[src/rtl/rv32i_alu_pkg.sv]
`default_nettype none
// ============================================================================
// Module   : rv32i_alu_pkg
// Brief    : Shared widths, op-vector bit indices and FSM encoding for the
//            RV32I ALU sequencer.
// Revision : 1.0 - initial release
// ============================================================================
package rv32i_alu_pkg;

    localparam int XLEN_DEFAULT = 32;
    localparam int NUM_ALU_OPS  = 10;
    localparam int NUM_BR_OPS   = 6;
    localparam int OPV_W        = NUM_ALU_OPS + NUM_BR_OPS;

    // One-hot bit positions inside op_alu_i
    localparam int OP_ADD  = 0;
    localparam int OP_SUB  = 1;
    localparam int OP_SLL  = 2;
    localparam int OP_SLT  = 3;
    localparam int OP_SLTU = 4;
    localparam int OP_XOR  = 5;
    localparam int OP_SRL  = 6;
    localparam int OP_SRA  = 7;
    localparam int OP_OR   = 8;
    localparam int OP_AND  = 9;

    // One-hot bit positions inside op_br_i
    localparam int BR_BEQ  = 0;
    localparam int BR_BNE  = 1;
    localparam int BR_BLT  = 2;
    localparam int BR_BGE  = 3;
    localparam int BR_BLTU = 4;
    localparam int BR_BGEU = 5;

    typedef enum logic [1:0] {
        IDLE  = 2'd0,
        SHIFT = 2'd1,
        DONE  = 2'd2
    } state_t;

    typedef logic [OPV_W-1:0] opv_t;

    // Exactly one bit set: non-zero and clearing the lowest set bit leaves zero
    function automatic logic is_onehot(input opv_t v);
        return (v != '0) && ((v & (v - opv_t'(1))) == '0);
    endfunction

endpackage
`default_nettype wire

[src/rtl/rv32i_alu_step.sv]
`default_nettype none
// ============================================================================
// Module   : rv32i_alu_step
// Brief    : Combinational datapath: single-cycle ALU/branch result and one
//            shift step of up to SHIFT_STEP bits.
// Revision : 1.0 - initial release
// ============================================================================
module rv32i_alu_step
    import rv32i_alu_pkg::*;
#(
    parameter int XLEN       = XLEN_DEFAULT,
    parameter int SHIFT_STEP = 1,
    localparam int STEP_W    = $clog2(SHIFT_STEP + 1)
) (
    input  logic [NUM_ALU_OPS-1:0] op_alu_i,
    input  logic [NUM_BR_OPS-1:0]  op_br_i,
    input  logic [XLEN-1:0]        a_i,
    input  logic [XLEN-1:0]        b_i,
    input  logic [XLEN-1:0]        acc_i,
    input  logic [STEP_W-1:0]      step_amt_i,
    input  logic                   shift_left_i,
    input  logic                   shift_arith_i,
    output logic [XLEN-1:0]        result_o,
    output logic                   br_taken_o,
    output logic [XLEN-1:0]        shift_o
);

    logic [XLEN-1:0] w_sum;
    logic [XLEN-1:0] w_diff;
    logic            w_lt_s;
    logic            w_lt_u;
    logic            w_eq;
    logic            w_is_shift;

    assign w_sum      = a_i + b_i;
    assign w_diff     = a_i - b_i;
    assign w_lt_s     = $signed(a_i) < $signed(b_i);
    assign w_lt_u     = a_i < b_i;
    assign w_eq       = (a_i == b_i);
    assign w_is_shift = op_alu_i[OP_SLL] | op_alu_i[OP_SRL] | op_alu_i[OP_SRA];

    // AND-OR select; a zero-amount shift passes operand A through unchanged
    assign result_o = ({XLEN{op_alu_i[OP_ADD]}}  & w_sum)
                    | ({XLEN{op_alu_i[OP_SUB]}}  & w_diff)
                    | ({XLEN{op_alu_i[OP_SLT]}}  & {{(XLEN-1){1'b0}}, w_lt_s})
                    | ({XLEN{op_alu_i[OP_SLTU]}} & {{(XLEN-1){1'b0}}, w_lt_u})
                    | ({XLEN{op_alu_i[OP_XOR]}}  & (a_i ^ b_i))
                    | ({XLEN{op_alu_i[OP_OR]}}   & (a_i | b_i))
                    | ({XLEN{op_alu_i[OP_AND]}}  & (a_i & b_i))
                    | ({XLEN{w_is_shift}}        & a_i);

    assign br_taken_o = (op_br_i[BR_BEQ]  &  w_eq)
                      | (op_br_i[BR_BNE]  & ~w_eq)
                      | (op_br_i[BR_BLT]  &  w_lt_s)
                      | (op_br_i[BR_BGE]  & ~w_lt_s)
                      | (op_br_i[BR_BLTU] &  w_lt_u)
                      | (op_br_i[BR_BGEU] & ~w_lt_u);

    always_comb begin
        shift_o = acc_i;
        if (shift_left_i) begin
            shift_o = acc_i << step_amt_i;
        end else if (shift_arith_i) begin
            shift_o = $unsigned($signed(acc_i) >>> step_amt_i);
        end else begin
            shift_o = acc_i >> step_amt_i;
        end
    end

endmodule
`default_nettype wire

[src/rtl/rv32i_alu_seq.sv]
`default_nettype none
// ============================================================================
// Module   : rv32i_alu_seq
// Brief    : Multi-cycle ALU/branch sequencer; shifts iterate SHIFT_STEP bits
//            per cycle, everything else completes in one cycle.
// Revision : 1.0 - initial release
// ============================================================================
module rv32i_alu_seq
    import rv32i_alu_pkg::*;
#(
    parameter int XLEN       = XLEN_DEFAULT,
    parameter int SHIFT_STEP = 1
) (
    input  logic                   clk_i,
    input  logic                   rst_ni,
    input  logic                   req_valid_i,
    output logic                   req_ready_o,
    input  logic [NUM_ALU_OPS-1:0] op_alu_i,
    input  logic [NUM_BR_OPS-1:0]  op_br_i,
    input  logic [XLEN-1:0]        a_i,
    input  logic [XLEN-1:0]        b_i,
    output logic                   rsp_valid_o,
    input  logic                   rsp_ready_i,
    output logic [XLEN-1:0]        result_o,
    output logic                   br_taken_o,
    output logic                   err_o,
    output logic                   busy_o
);

    localparam int c_shamt_w   = $clog2(XLEN);
    localparam int c_step_w    = $clog2(SHIFT_STEP + 1);
    localparam int c_step_log2 = $clog2(SHIFT_STEP);
    localparam logic [c_shamt_w-1:0] c_step_sh  = c_shamt_w'(SHIFT_STEP);
    localparam logic [c_step_w-1:0]  c_step_amt = c_step_w'(SHIFT_STEP);

    state_t                r_state;
    logic [c_shamt_w-1:0]  r_cnt;
    logic [c_shamt_w-1:0]  r_rem;
    logic [XLEN-1:0]       r_acc;
    logic                  r_br;
    logic                  r_err;
    logic                  r_shift_left;
    logic                  r_shift_arith;

    state_t                w_state_nxt;
    logic [c_shamt_w-1:0]  w_cnt_nxt;
    logic [c_shamt_w-1:0]  w_rem_nxt;
    logic [XLEN-1:0]       w_acc_nxt;
    logic                  w_br_nxt;
    logic                  w_err_nxt;
    logic                  w_left_nxt;
    logic                  w_arith_nxt;

    logic                  w_onehot;
    logic                  w_is_shift;
    logic [c_shamt_w-1:0]  w_shamt;
    logic [c_shamt_w:0]    w_ceil_sum;
    logic [c_shamt_w-1:0]  w_cnt_init;
    logic [c_step_w-1:0]   w_step_amt;
    logic [XLEN-1:0]       w_alu_result;
    logic                  w_br_taken;
    logic [XLEN-1:0]       w_shift_out;
    logic                  w_done;

    assign w_onehot   = is_onehot({op_alu_i, op_br_i});
    assign w_is_shift = op_alu_i[OP_SLL] | op_alu_i[OP_SRL] | op_alu_i[OP_SRA];
    assign w_shamt    = b_i[c_shamt_w-1:0];
    assign w_ceil_sum = {1'b0, w_shamt} + (c_shamt_w + 1)'(SHIFT_STEP - 1);
    assign w_cnt_init = c_shamt_w'(w_ceil_sum >> c_step_log2);

    // Final step only moves the leftover bits so shamt need not be a STEP multiple
    assign w_step_amt = (r_rem >= c_step_sh) ? c_step_amt : r_rem[c_step_w-1:0];

    rv32i_alu_step #(
        .XLEN       (XLEN),
        .SHIFT_STEP (SHIFT_STEP)
    ) u_step (
        .op_alu_i      (op_alu_i),
        .op_br_i       (op_br_i),
        .a_i           (a_i),
        .b_i           (b_i),
        .acc_i         (r_acc),
        .step_amt_i    (w_step_amt),
        .shift_left_i  (r_shift_left),
        .shift_arith_i (r_shift_arith),
        .result_o      (w_alu_result),
        .br_taken_o    (w_br_taken),
        .shift_o       (w_shift_out)
    );

    always_ff @(posedge clk_i or negedge rst_ni) begin
        if (!rst_ni) begin
            r_state       <= IDLE;
            r_cnt         <= '0;
            r_rem         <= '0;
            r_acc         <= '0;
            r_br          <= 1'b0;
            r_err         <= 1'b0;
            r_shift_left  <= 1'b0;
            r_shift_arith <= 1'b0;
        end else begin
            r_state       <= w_state_nxt;
            r_cnt         <= w_cnt_nxt;
            r_rem         <= w_rem_nxt;
            r_acc         <= w_acc_nxt;
            r_br          <= w_br_nxt;
            r_err         <= w_err_nxt;
            r_shift_left  <= w_left_nxt;
            r_shift_arith <= w_arith_nxt;
        end
    end

    always_comb begin
        w_state_nxt = r_state;
        w_cnt_nxt   = r_cnt;
        w_rem_nxt   = r_rem;
        w_acc_nxt   = r_acc;
        w_br_nxt    = r_br;
        w_err_nxt   = r_err;
        w_left_nxt  = r_shift_left;
        w_arith_nxt = r_shift_arith;
        case (r_state)
            IDLE: begin
                if (req_valid_i) begin
                    w_left_nxt  = op_alu_i[OP_SLL];
                    w_arith_nxt = op_alu_i[OP_SRA];
                    w_err_nxt   = 1'b0;
                    w_br_nxt    = 1'b0;
                    if (!w_onehot) begin
                        w_acc_nxt   = '0;
                        w_err_nxt   = 1'b1;
                        w_state_nxt = DONE;
                    end else if (w_is_shift && (w_shamt != '0)) begin
                        w_acc_nxt   = a_i;
                        w_cnt_nxt   = w_cnt_init;
                        w_rem_nxt   = w_shamt;
                        w_state_nxt = SHIFT;
                    end else begin
                        w_acc_nxt   = w_alu_result;
                        w_br_nxt    = w_br_taken;
                        w_state_nxt = DONE;
                    end
                end
            end
            SHIFT: begin
                w_acc_nxt = w_shift_out;
                w_cnt_nxt = r_cnt - c_shamt_w'(1);
                w_rem_nxt = r_rem - c_shamt_w'(w_step_amt);
                if (r_cnt == c_shamt_w'(1)) begin
                    w_state_nxt = DONE;
                end
            end
            DONE: begin
                if (rsp_ready_i) begin
                    w_state_nxt = IDLE;
                end
            end
            default: begin
                w_state_nxt = IDLE;
            end
        endcase
    end

    assign w_done      = (r_state == DONE);
    assign req_ready_o = (r_state == IDLE);
    assign busy_o      = ~req_ready_o;
    assign rsp_valid_o = w_done;
    assign result_o    = w_done ? r_acc : '0;
    assign br_taken_o  = w_done & r_br;
    assign err_o       = w_done & r_err;

endmodule
`default_nettype wire
[config.mk]
export PLATFORM = asap7
export DESIGN_NAME = rv32i_alu_seq
export DESIGN_NICKNAME = d
export VERILOG_FILES = /design/src/rtl/rv32i_alu_pkg.sv /design/src/rtl/rv32i_alu_step.sv /design/src/rtl/rv32i_alu_seq.sv
export SDC_FILE = /design/constraint.sdc
export NUM_CORES = 1
export LEC_CHECK = 0
export BUFFER_PORTS_ARGS = -buffer_cell BUFx2_ASAP7_75t_R
export CAP_MARGIN = 25
export CORE_MARGIN = 1.2
export CORE_UTILIZATION = 55
export CORNER = BC
export CTS_CLUSTER_SIZE = 10
export DETAILED_ROUTE_END_ITERATION = 6
export HOLD_SLACK_MARGIN = 6.0
export PLACE_DENSITY = 0.84
export SLEW_MARGIN = 20
export SYNTH_ARGS = -nofsm -noshare
export SYNTH_HDL_FRONTEND = slang
export SYNTH_SLANG_ARGS = --single-unit
[constraint.sdc]
# times in ps, capacitances in fF
create_clock -name clk_i -period 520 [get_ports clk_i]
set_input_delay 52 -clock clk_i [delete_from_list [all_inputs] [get_ports clk_i]]
set_output_delay 52 -clock clk_i [all_outputs]
set_load 5 [all_outputs]
After elaboration in Yosys (flattened, before gate mapping)
Cells that the tools add are included.
{"block": "op_classes", "add_sub_neg": 5, "n_lt_le_gt_ge": 3, "n_eq_ne": 9, "shift": 3, "muxes": 22, "bitwise_logic": 38, "n_reduce_logical": 11}
{"operator": "OR 32 bit", "count": 8}
{"operator": "AND 32 bit", "count": 7}
{"operator": "two-way mux 32 bit", "count": 6}
{"operator": "AND 32 x 1 -> 32 bit", "count": 2}
{"operator": "< comparator 32 bit", "count": 2}
{"operator": "one-hot mux 32 bit (2 select lines)", "count": 1}
{"operator": "adder 32 bit", "count": 1}
{"operator": "== test 32 bit", "count": 1}
{"operator": "left shift 32 x 1 -> 32 bit", "count": 1}
{"operator": ">> shifter 32 x 1 -> 32 bit", "count": 1}
{"operator": ">>> shifter 32 x 1 -> 32 bit", "count": 1}
{"operator": "subtractor 32 bit", "count": 1}
{"operator": "bitwise XOR 32 bit", "count": 1}
{"operator": "one-hot mux 5 bit (2 select lines)", "count": 2}
{"operator": "AND 16 bit", "count": 1}
{"operator": "zero test 16 bit", "count": 1}
{"operator": "nonzero test 16 bit", "count": 1}
{"operator": "subtractor 16 x 1 -> 16 bit (second input constant)", "count": 1}
{"operator": "two-way mux 5 bit", "count": 3}
{"operator": "two-way mux 2 bit", "count": 5}
{"operator": "AND 1 bit", "count": 8}
{"operator": "OR 1 bit", "count": 7}
{"operator": "inequality test 2 bit (second input constant)", "count": 3}
{"operator": "one-hot mux 2 bit (3 select lines)", "count": 1}
{"operator": "other kinds (16)", "count": 25}
{"block": "totals", "regBits": 48}

Longest topological paths before layout
Gate-level depths: netlist (run 1).
{"block": "logic_depth", "depth_word": 13, "ltp_mapped": 18, "ltp_nobuf": 17}

Modules after synthesis
From an unflattened synthesis (run 1), not the netlist that was laid out.
{"block": "unflattened", "cells_unflattened": 1377, "area_unflattened_um2": 151.355}
{"module": "rv32i_alu_step", "n_inst": 1, "cells_per_inst": 961, "area_per_inst_um2": 98.750, "seq_area_each_um2": 0.000}
{"module": "rv32i_alu_seq", "n_inst": 1, "cells_per_inst": 416, "area_per_inst_um2": 52.605, "seq_area_each_um2": 18.196}

Least setup slack after synthesis (run 1)
OpenSTA, ideal clock, no wires.
{"block": "synth_timing", "path_kind": "input to register", "start": "in a_i[19]", "end": "reg r_acc[0]", "setup_ps": 5.2, "t_arrival_ps": 398.5, "required_time_ps": 514.8, "path_slack_ps": 116.3, "stages": 18, "path_cell_list": "BUFx2 XOR2x2 NOR2x1 AND2x2 AND4x1 AOI22x1 NAND3x1 NAND2x1 MAJx2 MAJx2 MAJx2 FAx1 INVx1 AO222x2 AO22x1 AO32x1 OR3x1 OA21x2"}
{"block": "synth_between", "elab_chain_cells": 12, "elab_cells_between_ends": 14, "classes_between": "order compare (2); mux (4); bitwise (8)"}
{"element": "start, declared", "line_no": "rv32i_alu_seq.sv:20", "source": "input logic [XLEN-1:0] a_i,"}
{"element": "< comparator 32 bit", "line_no": "rv32i_alu_step.sv:37", "source": "assign w_lt_s = $signed(a_i) < $signed(b_i);"}
{"element": "AND 32 x 1 -> 32 bit", "line_no": "rv32i_alu_step.sv:45", "source": "| ({XLEN{op_alu_i[OP_SLT]}} & {{(XLEN-1){1'b0}}, w_lt_s})"}
{"element": "OR 32 bit", "line_no": "rv32i_alu_step.sv:45"}
{"element": "OR 32 bit (*)", "line_no": "rv32i_alu_step.sv:46", "source": "| ({XLEN{op_alu_i[OP_SLTU]}} & {{(XLEN-1){1'b0}}, w_lt_u})"}
{"element": "OR 32 bit (*)", "line_no": "rv32i_alu_step.sv:47", "source": "| ({XLEN{op_alu_i[OP_XOR]}} & (a_i ^ b_i))"}
{"element": "OR 32 bit (*)", "line_no": "rv32i_alu_step.sv:48", "source": "| ({XLEN{op_alu_i[OP_OR]}} & (a_i | b_i))"}
{"element": "OR 32 bit (*)", "line_no": "rv32i_alu_step.sv:49", "source": "| ({XLEN{op_alu_i[OP_AND]}} & (a_i & b_i))"}
{"element": "OR 32 bit (*)", "line_no": "rv32i_alu_step.sv:50", "source": "| ({XLEN{w_is_shift}} & a_i);"}
{"element": "two-way mux 32 bit (*)", "line_no": "rv32i_alu_seq.sv:133", "source": "end else if (w_is_shift && (w_shamt != '0)) begin"}
{"element": "two-way mux 32 bit (*)", "line_no": "rv32i_alu_seq.sv:129", "source": "if (!w_onehot) begin"}
{"element": "two-way mux 32 bit (*)", "line_no": "rv32i_alu_seq.sv:124", "source": "if (req_valid_i) begin"}
{"element": "one-hot mux 32 bit (2 select lines) (*)", "line_no": "rv32i_alu_seq.sv:122", "source": "case (r_state)"}
{"element": "end signal, assigned", "line_no": "rv32i_alu_seq.sv:105", "source": "r_acc <= w_acc_nxt;"}
{"element": "end, declared", "line_no": "rv32i_alu_seq.sv:39", "source": "logic [XLEN-1:0] r_acc;"}
Every way passes the cells marked *; elsewhere a longest branch is shown, timed or not. The select of a mux whose other input is x is not followed.
A chain may end at the register's enable or synchronous reset.

Worst setup path in the final report (run 1)
Same ends and word-level chain as after synthesis.

==> results of run 1 <==
==> synthesized netlist by cell type (all sizes together), types with 22 or more instances <==
library cell	n	area share, %
AND2	96	6.1
AND3	55	3.5
AO21	136	8.7
AO221	61	6.5
BUF	88	4.9
DFFASRHQN	48	13
INV	119	3.8
MAJ	65	6.2
NAND2	65	4.1
NOR2	86	5.5
OA21	47	3.5
OA211	39	3.3
OR2	30	1.9
OR3	22	1.4
XNOR2	55	6.4
XOR2	32	3.7
==> worst reg2reg max path: stages, from the launching register on <==
cell and delay, ps:
DFFASRHQNx1 42, BUFx3 25, INVx1 21, NAND2x1 38
AOI21x1 46, BUFx6f 30, NAND2x1 41, OA22x2 31
NAND2x1 8, OR4x1 28, AO21x1 16, OA211x2 22
==> per-stage QoR <==
step	instance area [um^2]	cells	power, mW
after floorplan	139	1257	0.516
after global placement	145	1407	0.576
after detailed placement	145	1408	0.579
after CTS	146	1416	0.656
after global routing	146	1416	0.680
final	146	1416	0.663
==> registers in the layout, indices dropped and copies added (netlist names) <==
| name | flops |
|---|---|
| r_shift_arith | 1 |
| r_cnt | 5 |
| r_state | 2 |
| r_shift_left | 1 |
| r_br | 1 |
| r_err | 1 |
| r_acc | 32 |
| r_rem | 5 |
==> worst paths after layout <==
check,startpoint,endpoint,slack (ps),depth (start not counted)
max,a_i[19],r_acc[0],138,18
min reg2reg,r_err,r_err,43,1
max in group asynchronous,rst_ni,r_cnt[3],450,1
min in group asynchronous,rst_ni,r_acc[23],35,1
max reg2reg,r_state[0],r_acc[29],167,11
min,rsp_ready_i,r_state[1],8,2
==> area by class of cell <==
class | instances | area share (%)
Clock inverter | 3 | 0.180
Tap cell | 114 | 2.28
Tie cell | 48 | 1.44
Inverter | 119 | 3.58
Timing Repair Buffer | 125 | 6.34
Clock buffer | 5 | 0.350
Sequential cell | 48 | 12.5
Multi-Input combinational cell | 954 | 73.4
==> logic make-up (layout without fill, tap and decap cells) <==
family	Yosys count	in the layout	synth area share, %
buffers and inverters	207	252	8.73
AOI/OAI and AO/OA	410	410	35.7
other	1	48	0.0319
xor gates and xnor gates	87	87	10.2
DFF	48	48	13.3
adders and majority gates	68	68	6.66
and+or+nand+nor	389	389	25.4
==> layer usage <==
layer | vias to the layer above | share of wire [%]
M7 | - | 0
M3 | 1275 | 46
M2 | 6497 | 32
M4 | 92 | 19
M5 | 4 | 2.7
M6 | 0 | 0.10
M1 | 4471 | -
==> layout by cell type (no fill, tap or decap), types with 7 or more instances in the layout <==
master,n
OR2x2,30
XOR2x2,32
BUFx2,120
NAND2x1,65
AOI21x1,20
AND2x2,96
AND4x1,11
AO21x1,135
OR3x1,22
MAJx2,65
TIEHIx1,48
AO221x1,60
NOR2x1,85
AO222x2,7
OA211x2,39
OA222x2,8
OR4x1,16
AO32x1,12
INVx1,118
XNOR2x2,53
OAI21x1,17
OA21x2,47
AO22x1,13
AND3x1,55
DFFASRHQNx1,48
AOI22x1,16
AO31x2,7
==> report_power, final <==
| part | total [mW] | internal [mW] | switching, mW |
|---|---|---|---|
| clock network | 0.0792 | 0.0272 | 0.0520 |
| registers | 0.129 | 0.110 | 0.0189 |
| logic | 0.455 | 0.216 | 0.238 |
==> metrics, run 1 <==
Ys Warns=1; Routed WL=3.82 mm; post-CTS setup buffer count=0; Ports=121; Clock Skew=3.88 ps; Worst path slowest cell=XOR2x2; CTS Buf Count=5; CTS Buffer Depth=2; Iter 0 DRT Violations=377; Pleak=90.4 nW; DR vias/cell=8.71; type of origin of the critical path=primary input; Final WS setup=138 ps; clock latency at the later pin of the worst-skew pair=46 ps; core area=242 um^2; Avg Cell Area, Syn=0.113 um^2; Initial Util=56.7%; share of cells above drive strength 1=41.0%; input/output buffers=120; GR Util M4=4.39%; vias in the first global route=10733; Total GRT Usage=13.4%; CTS tree=done; post-synth cell types=46; via count=12339; GR Overflow Total=0; Area growth syn-to-layout=6.29%; Clock Sinks=48; type of the worst setup path=in2reg; Top Usage Layer GRT=M2; CP required=562 ps; Seq cells post-synth=48; status=complete, no violations; Final Hold Fails=0; Die Span X=18.2 um; number of max-cap violations=0; Critical Path Max Stage Delay=34 ps; Root Driver=BUFx4; Worst Path Buf+Inv=2; M4 wire len=724 um; Crit Path Max Fanout=9; CP Capture Type=register; DRT Pass-1 Iters=5; RSZ-0062 raised after global routing=false; minimum clock period=382 ps; clock slew at reported path FFs=23 ps; cell family with most CP delay=simple AND/OR/NAND/NOR gates; slew of the pin with the lowest slew margin=171 ps; area of the multi-input gates=107 um^2; period utilisation layout=73.5%; Cell Chain, Critical Path=BUFx2, XOR2x2, NOR2x1, AND2x2, AND4x1, AOI22x1, NAND3x1, NAND2x1, MAJx2, MAJx2, MAJx2, FAx1, INVx1, AO222x2, AO22x1, AO32x1, OR3x1, OA21x2; M3 Wirelength=1.76 mm; hold_buf cts=0; M3 usage=26.7%; register area=18.2 um^2; Util after Layout=60.3%; final count of negative-setup-slack endpoints=0; total negative slack=0 ps; leading register cell type out of synthesis=DFFASRHQNx1; Syn Inst Count=1210; Die Y=18.2 um; diode count=0; # resized after CTS=0; first-pass GRT wire length=5.67 mm; Arr. time, crit path=424 ps; wire per inst=2.70 um; Slew Viols, Final=0; DRC violations left=0; WHS=7.99 ps; M2 wire length=1.23 mm; pre-CTS setup slack=96.8 ps; Seq/Total Area, Yosys=13.3%; Slew HR=46.6%; pin count of the biggest net entering global routing=49; CTS H-Tree Depth=2; row cnt=57; pwr dens=4550 mW/mm^2; Crit path top cell by count=MAJx2; maximum VDD drop=1880 uV; post-route ant nets=0; die area=331 um^2; Mapped Area=137 um^2; RePlAce Congestion=0.665; fmax=2620 MHz; FFs w/ async S/R, synth=100%; HPWL Detailed=3.01 mm; grt M2 use=31.9%; Hold Path Class=in2reg; Nets=1388; fillers=1358
Power figures use the tool's default switching activity.
==> inputs of run 2 (changes only) <==
Settings changed: PLACE_DENSITY 0.84 to 0.87.
Clock period 520 ps to 350 ps, I/O delays scaled along.
==> run 2 against run 1 <==
Against the previous run:
- critical path type unchanged
- die area did not move
- largest power group unchanged
- core utilization grew 5.8 points
- cell area rose by 9.6%
- clock power grew 54%
- register-to-register slack worse by 120 ps
- sequential share of layout area down 1.1 points
- power is 59% higher
- worst setup slack worse by 130 ps
==> metrics, run 2 (same netlist as run 1, synthesis figures left out) <==
Clk network pwr share=11.5% (-0.4 points); Critical Path Max Stage Delay=30 ps (-4 ps); Comb pwr share=70.9% (+2.4 points); Sequential Power Share=17.6% (-1.9 points); WHS=14.5 ps (+6.49 ps); post-CTS setup buffer count=0 (unchanged); HPWL Detailed=3.11 mm (+3.3%); Clock Skew=2.86 ps (-1.02 ps); Clock Sinks=48 (unchanged); type of the worst setup path=in2reg; DR vias/cell=8.19 (-6.0%); Area growth syn-to-layout=16.5%; clock latency at the later pin of the worst-skew pair=45 ps (about the same); CTS Buf Count=5 (unchanged); Initial Util=56.7% (unchanged); launch point of the critical path=a_i[3]; via count=12873 (+4.3%); pre-CTS setup slack=-33.3 ps (-130 ps); Slew Viols, Final=0 (unchanged); Ports=121 (unchanged); status=complete, no violations; leading cell types in the layout, fill and taps excluded=157 x BUFx3, 135 x AO21x1, 123 x BUFx2, 118 x INVx1, 92 x AND2x2; Worst path slowest cell=AO222x2; GR Overflow Total=0 (unchanged); Power, Total=1.06 mW (+59%); switch share=44.0% (-2.6 points); Slew HR=46.8% (+0.20 points); period utilisation layout=97.5%; Die Y=18.2 um (unchanged); vias in the first global route=11398 (+6.2%); first-pass GRT wire length=5.71 mm (+0.67%); CP required=391 ps (-171 ps); post-route ant nets=0 (unchanged); type of origin of the critical path=primary input; fmax=2930 MHz; # resized after CTS=0 (unchanged); core area=242 um^2 (unchanged); wire per inst=2.40 um (-11%); pin count of the biggest net entering global routing=49 (unchanged); M3 Wirelength=1.80 mm (+2.3%); CTS H-Tree Depth=2 (unchanged); Die Span X=18.2 um (unchanged); Root Driver=BUFx4; Final WS setup=8.73 ps (-129 ps); CP Depth=18 (unchanged); share of cells above drive strength 1=47.4% (+6.4 points); slew of the pin with the lowest slew margin=170 ps (-0.642 ps); CP Capture Type=register; Crit Path Max Fanout=3 (-6); cell family with most CP delay=compound AO/OA/AOI/OAI gates; Final Hold Fails=0 (unchanged); diode count=0 (unchanged); row cnt=57 (unchanged); design area=160 um^2 (+9.6%); final count of negative-setup-slack endpoints=0 (unchanged); Worst Path Buf+Inv=2 (unchanged); top flop regs=r_acc x32, r_cnt x5, r_rem x5; fillers=1280 (-5.7%); DRT Pass-1 Iters=5 (unchanged); Arr. time, crit path=382 ps (-42 ps); final std cells w/o fill=1571 (+11%); dpl cells=1561 (+11%); Total GRT Usage=13.3% (-0.16 points); Routed WL=3.77 mm (-1.5%); DRC violations left=0 (unchanged); clock slew at reported path FFs=20 ps (-4 ps); Cell Area, Placed=159 um^2 (+9.5%); Iter 0 DRT Violations=450 (+19%); input/output buffers=120 (unchanged); max reg flops=32 (unchanged); Hold Path Class=in2async; hold_buf cts=2 (+2); Pleak=101 nW (+12%); RR Startpoint=r_state[1]; number of max-cap violations=0 (unchanged); maximum VDD drop=6350 uV (+240%); die area=331 um^2 (unchanged); Sw Pwr=0.465 mW (+50%); Cell Chain, Critical Path=BUFx2, XOR2x2, AO211x2, AO221x2, AOI221x1, NAND2x1, NAND3x1, NAND2x1, MAJx2, MAJx2, MAJx2, FAx1, INVx1, AO222x2, AO22x1, AO32x1, OR3x1, OA21x2; Largest Register=r_acc; RePlAce Congestion=0.653 (-1.8%); Crit path top cell by count=MAJx2; FF-to-FF path depth=8 (-3); pwr dens=6610 mW/mm^2 (+45%); CTS tree=done; M4 wire len=704 um (-2.8%); minimum clock period=341 ps; commonest non-fill, non-tap cell in the layout=BUFx3; Nets=1543 (+11%); RSZ-0062 raised after global routing=false; M2 wire length=1.15 mm (-5.9%); CTS Buffer Depth=2 (unchanged); internal power=0.592 mW (+67%)
==> run 2: stage by stage <==
stage	utilization, %	setup TNS [ps]
final	66.1	0
after global routing	66.1	0
after CTS	66.1	0
after detailed placement	65.7	-35.7
after global placement	65.7	-26.4
after floorplan	-	-18.4
==> run 2: final timing paths <==
| path | to | slack, ps |
|---|---|---|
| max | r_acc[0] | 9 |
| max reg2reg | r_acc[29] | 42 |
| max in group asynchronous | r_rem[0] | 298 |
| min | r_acc[23] | 14 |
| min reg2reg | r_err | 41 |
| min in group clk_i | r_state[1] | 17 |
==> run 2: layer usage <==
layer | vias up | GRT usage [%] | share of wire (%)
M6 | 0 | 0 | 0.16
M3 | 1220 | 27.4 | 48
M2 | 6748 | 31.3 | 31
M1 | 4781 | - | -
M4 | 119 | 3.47 | 19
M7 | - | 0 | 0
M5 | 5 | 1.97 | 2.6
==> run 2: area by class of cell <==
cell class	instances	area [um^2]	area share [%]
Clock inverter	1	0.0875	0.0547
Clock buffer	7	0.758	0.474
Inverter	119	5.22	3.27
Multi-Input combinational cell	954	107	67.2
Timing Repair Buffer	280	22.8	14.3
Tap cell	114	3.32	2.08
Tie cell	48	2.10	1.31
Sequential cell	48	18.2	11.4
==> run 2: power by group through the flow <==
stage,logic [mW],clock network [mW],registers (mW)
floorplan,0.586,0,0.186
global placement,0.732,0,0.189
detailed placement,0.740,0,0.190
CTS,0.742,0.120,0.185
global route,0.772,0.127,0.187
finish,0.750,0.122,0.186
==> run 2: worst reg2reg max path, stage delays in order (launching register included) <==
cell,delay (ps)
DFFASRHQNx1,60
NAND2x1,45
AOI21x1,43
NAND2x1,55
OA22x2,30
NAND2x1,8
OR4x1,27
AO21x1,16
OA211x2,22
==> inputs of run 3 (changes only) <==
Settings changed: ABC_AREA set to 1, PLACE_DENSITY 0.87 to 0.83.
Clock period 350 ps to 330 ps, I/O delays scaled along.
==> run 3 against run 2 <==
Against the previous run:
- area after synthesis rose by 23%
- clock skew increased by 0.29 ps
- combinational power up 37%
==> metrics, run 3 <==
Total GRT Usage=13.3% (+0.064 points); Clock Skew=3.15 ps (+0.288 ps); via count=14801 (+15%); post-synth cell types=43 (-6.5%); DRT Pass-1 Iters=4 (-1); CP required=361 ps (-30 ps); Avg Cell Area, Syn=0.104 um^2 (-8.2%); Simple-Gate Fraction of Synth Area=32.2% (+6.8 points); M4 wire len=729 um (+3.6%); Sequential Power Share=18.1% (+0.5 points); share of cells above drive strength 1=26.2% (-21 points); clock latency at the later pin of the worst-skew pair=44 ps (about the same); synth top area cells=AOI21x1 15%, OAI21x1 13%, NOR2x1 11%; Slew Viols, Final=0 (unchanged); Syn Inst Count=1617 (+34%); diode count=0 (unchanged); pwr dens=7870 mW/mm^2 (+19%); DRC violations left=0 (unchanged); Nets=1890 (+22%); switch share=52.0% (+8.0 points); final count of negative-setup-slack endpoints=0 (unchanged); slew of the pin with the lowest slew margin=162 ps (-8.53 ps); Comb pwr share=70.8% (about the same); RR Startpoint=r_state[1]; Arr. time, crit path=324 ps (-58 ps); # resized after CTS=0 (unchanged); die area=396 um^2 (+20%); Root Driver=BUFx4; Routed WL=4.38 mm (+16%); maximum VDD drop=3760 uV (-41%); top-area cell type share of the netlist area=15.4% (+2.1 points); Ys Warns=1 (unchanged); Synth top cells by count=241 x INVx1, 222 x AOI21x1, 215 x NOR2x1; Clk network pwr share=11.0% (-0.5 points); Sw Pwr=0.760 mW (+63%); Final Hold Fails=0 (unchanged); CTS Buffer Depth=2 (unchanged); main combinational cell family by area after synthesis=compound AO/OA/AOI/OAI gates; pin count of the biggest net entering global routing=49 (unchanged); WHS=15.8 ps (+1.31 ps); CP Capture Type=register; leading cell types in the layout, fill and taps excluded=241 x INVx1, 222 x AOI21x1, 215 x NOR2x1, 188 x OAI21x1, 179 x NAND2x1; number of max-cap violations=0 (unchanged); pre-CTS setup slack=2.78 ps (+36.1 ps); Initial Util=55.9% (-0.89 points); M2 wire length=1.37 mm (+18%); Mapped Area=168 um^2 (+23%); FFs w/ async S/R, synth=100% (unchanged); Compound-Gate Fraction of Synth Area=39.5% (+3.7 points); Worst path slowest cell=NOR2x1; Seq cells post-synth=48 (unchanged); period utilisation layout=89.0%; Iter 0 DRT Violations=282 (-37%); CTS tree=done; row cnt=64 (+12%); Util after Layout=61.6% (-4.5 points); Area growth syn-to-layout=10.3%; Crit path top cell by count=NOR2x1; Ports=121 (unchanged); type of the worst setup path=reg2reg; status=complete, no violations; RePlAce Congestion=0.644 (-1.4%); type of origin of the critical path=register; Die Y=19.9 um (+9.3%); vias in the first global route=13420 (+18%); leading register cell type out of synthesis=DFFASRHQNx1; Crit Path Max Fanout=17 (+14); Clock Sinks=48 (unchanged); Die Span X=19.9 um (+9.3%); top flop regs=r_acc x32, r_cnt x5, r_rem x5; most area-hungry cell type in the Yosys netlist=AOI21x1; total negative slack=0 ps (unchanged); CTS Buf Count=5 (unchanged); commonest non-fill, non-tap cell in the layout=INVx1; Pleak=107 nW (+5.5%); max reg flops=32 (unchanged); launch point of the critical path=r_state[1]; area share of fa/ha/maj cells after synthesis=0.598% (-6.1 points); first-pass GRT wire length=6.77 mm (+19%); most frequent cell after synthesis=INVx1; DR vias/cell=7.66 (-6.5%); Cell Chain, Critical Path=INVx2, NOR2x2, INVx1, NOR2x1, NOR2x1, BUFx3, NOR2x1, AOI21x1; Final WS setup=36.3 ps (+27.6 ps); Slew HR=49.5% (+2.7 points); input/output buffers=120 (unchanged); Hold Path Class=in2async; fmax=3400 MHz; Power, Total=1.46 mW (+38%); HPWL Detailed=3.79 mm (+22%); M3 Wirelength=2.12 mm (+17%); Largest Register=r_acc; RSZ-0062 raised after global routing=false; GR Overflow Total=0 (unchanged); internal power=0.701 mW (+18%); xor-xnor portion of the synthesized cell area=6.39% (-3.8 points); CTS H-Tree Depth=2 (unchanged); Critical Path Max Stage Delay=67 ps (+37 ps); clock slew at reported path FFs=21 ps (about the same); wire per inst=2.27 um (-5.3%); core area=301 um^2 (+25%); minimum clock period=294 ps; post-route ant nets=0 (unchanged); Seq/Total Area, Yosys=10.8% (-2.5 points)
run 3: cell types whose count changed in the layout (fill, tap and decap cells not counted), moves of 88 or more:
cell	previous run	this run
INVx1	118	241
NOR2x1	83	215
AO21x1	135	47
OAI21x1	17	188
NAND2x1	65	179
AOI21x1	20	222
run 3: area by class of cell:
type	instances	area, um^2
clock buffer	8	1.15
fill	1659	116
inverter	253	11.3
multi-input combinational	1238	133
sequential	48	18.2
tap	128	3.73
tie	48	2.10
timing repair buffer	209	16.7
run 3: per-layer routing:
layer  vias to the layer above  GRT usage, %  share of wire [%]
M1                        5618             -                  -
M2                        7818          30.3                 31
M3                        1224          27.5                 48
M4                         139          3.57                 17
M5                           2          3.08                3.9
M6                           0             0                  0
M7                           -             0                  0
run 3: final timing paths:
kind                                   end  slack, ps  cells past startpoint
worst max register to register   r_acc[25]         36                      8
worst min-delay path              r_rem[4]         16                      1
min in group clk_i              r_state[1]         16                      4
max in group asynchronous        r_acc[29]        280                      1
worst max-delay path             r_acc[25]         36                      8
worst min register to register        r_br         43                      1
run 3: through the flow:
stage,area (um^2),std cells
floorplan,171,1664
global placement,184,1920
detailed placement,184,1920
CTS,186,1931
global route,186,1932
finish,186,1932
run 3: critical path: cells and delay by family (launching register included):
kind / cells / cell delay (ps)
compound gates: 1 / 10
buf+inv: 3 / 76
flops: 1 / 48
simple gates: 4 / 137
run 3: cells by family (layout without fill, tap and decap cells):
group / count (synthesis) / count (layout)
buf+inv: 330 / 470
simple gates: 593 / 593
xor+xnor: 67 / 67
flops: 48 / 48
other cells: 1 / 48
compound gates: 572 / 572
fa+ha+maj: 6 / 6
run 3: power by group through the flow:
stage	Combinational (mW)	Sequential, mW	Clock (mW)
6_report	1.03	0.265	0.161
5_1_grt	1.07	0.267	0.168
3_5_place_dp	1.02	0.269	0
4_1_cts	1.03	0.264	0.162
3_3_place_gp	1.01	0.268	0
2_1_floorplan	0.858	0.260	0
run 3: what timing repair did:
action	CTS	global route
setup buffers	0	0
endpoints found under the setup margin	0	0
hold buffers	3	1
endpoints found under the hold margin	2	1
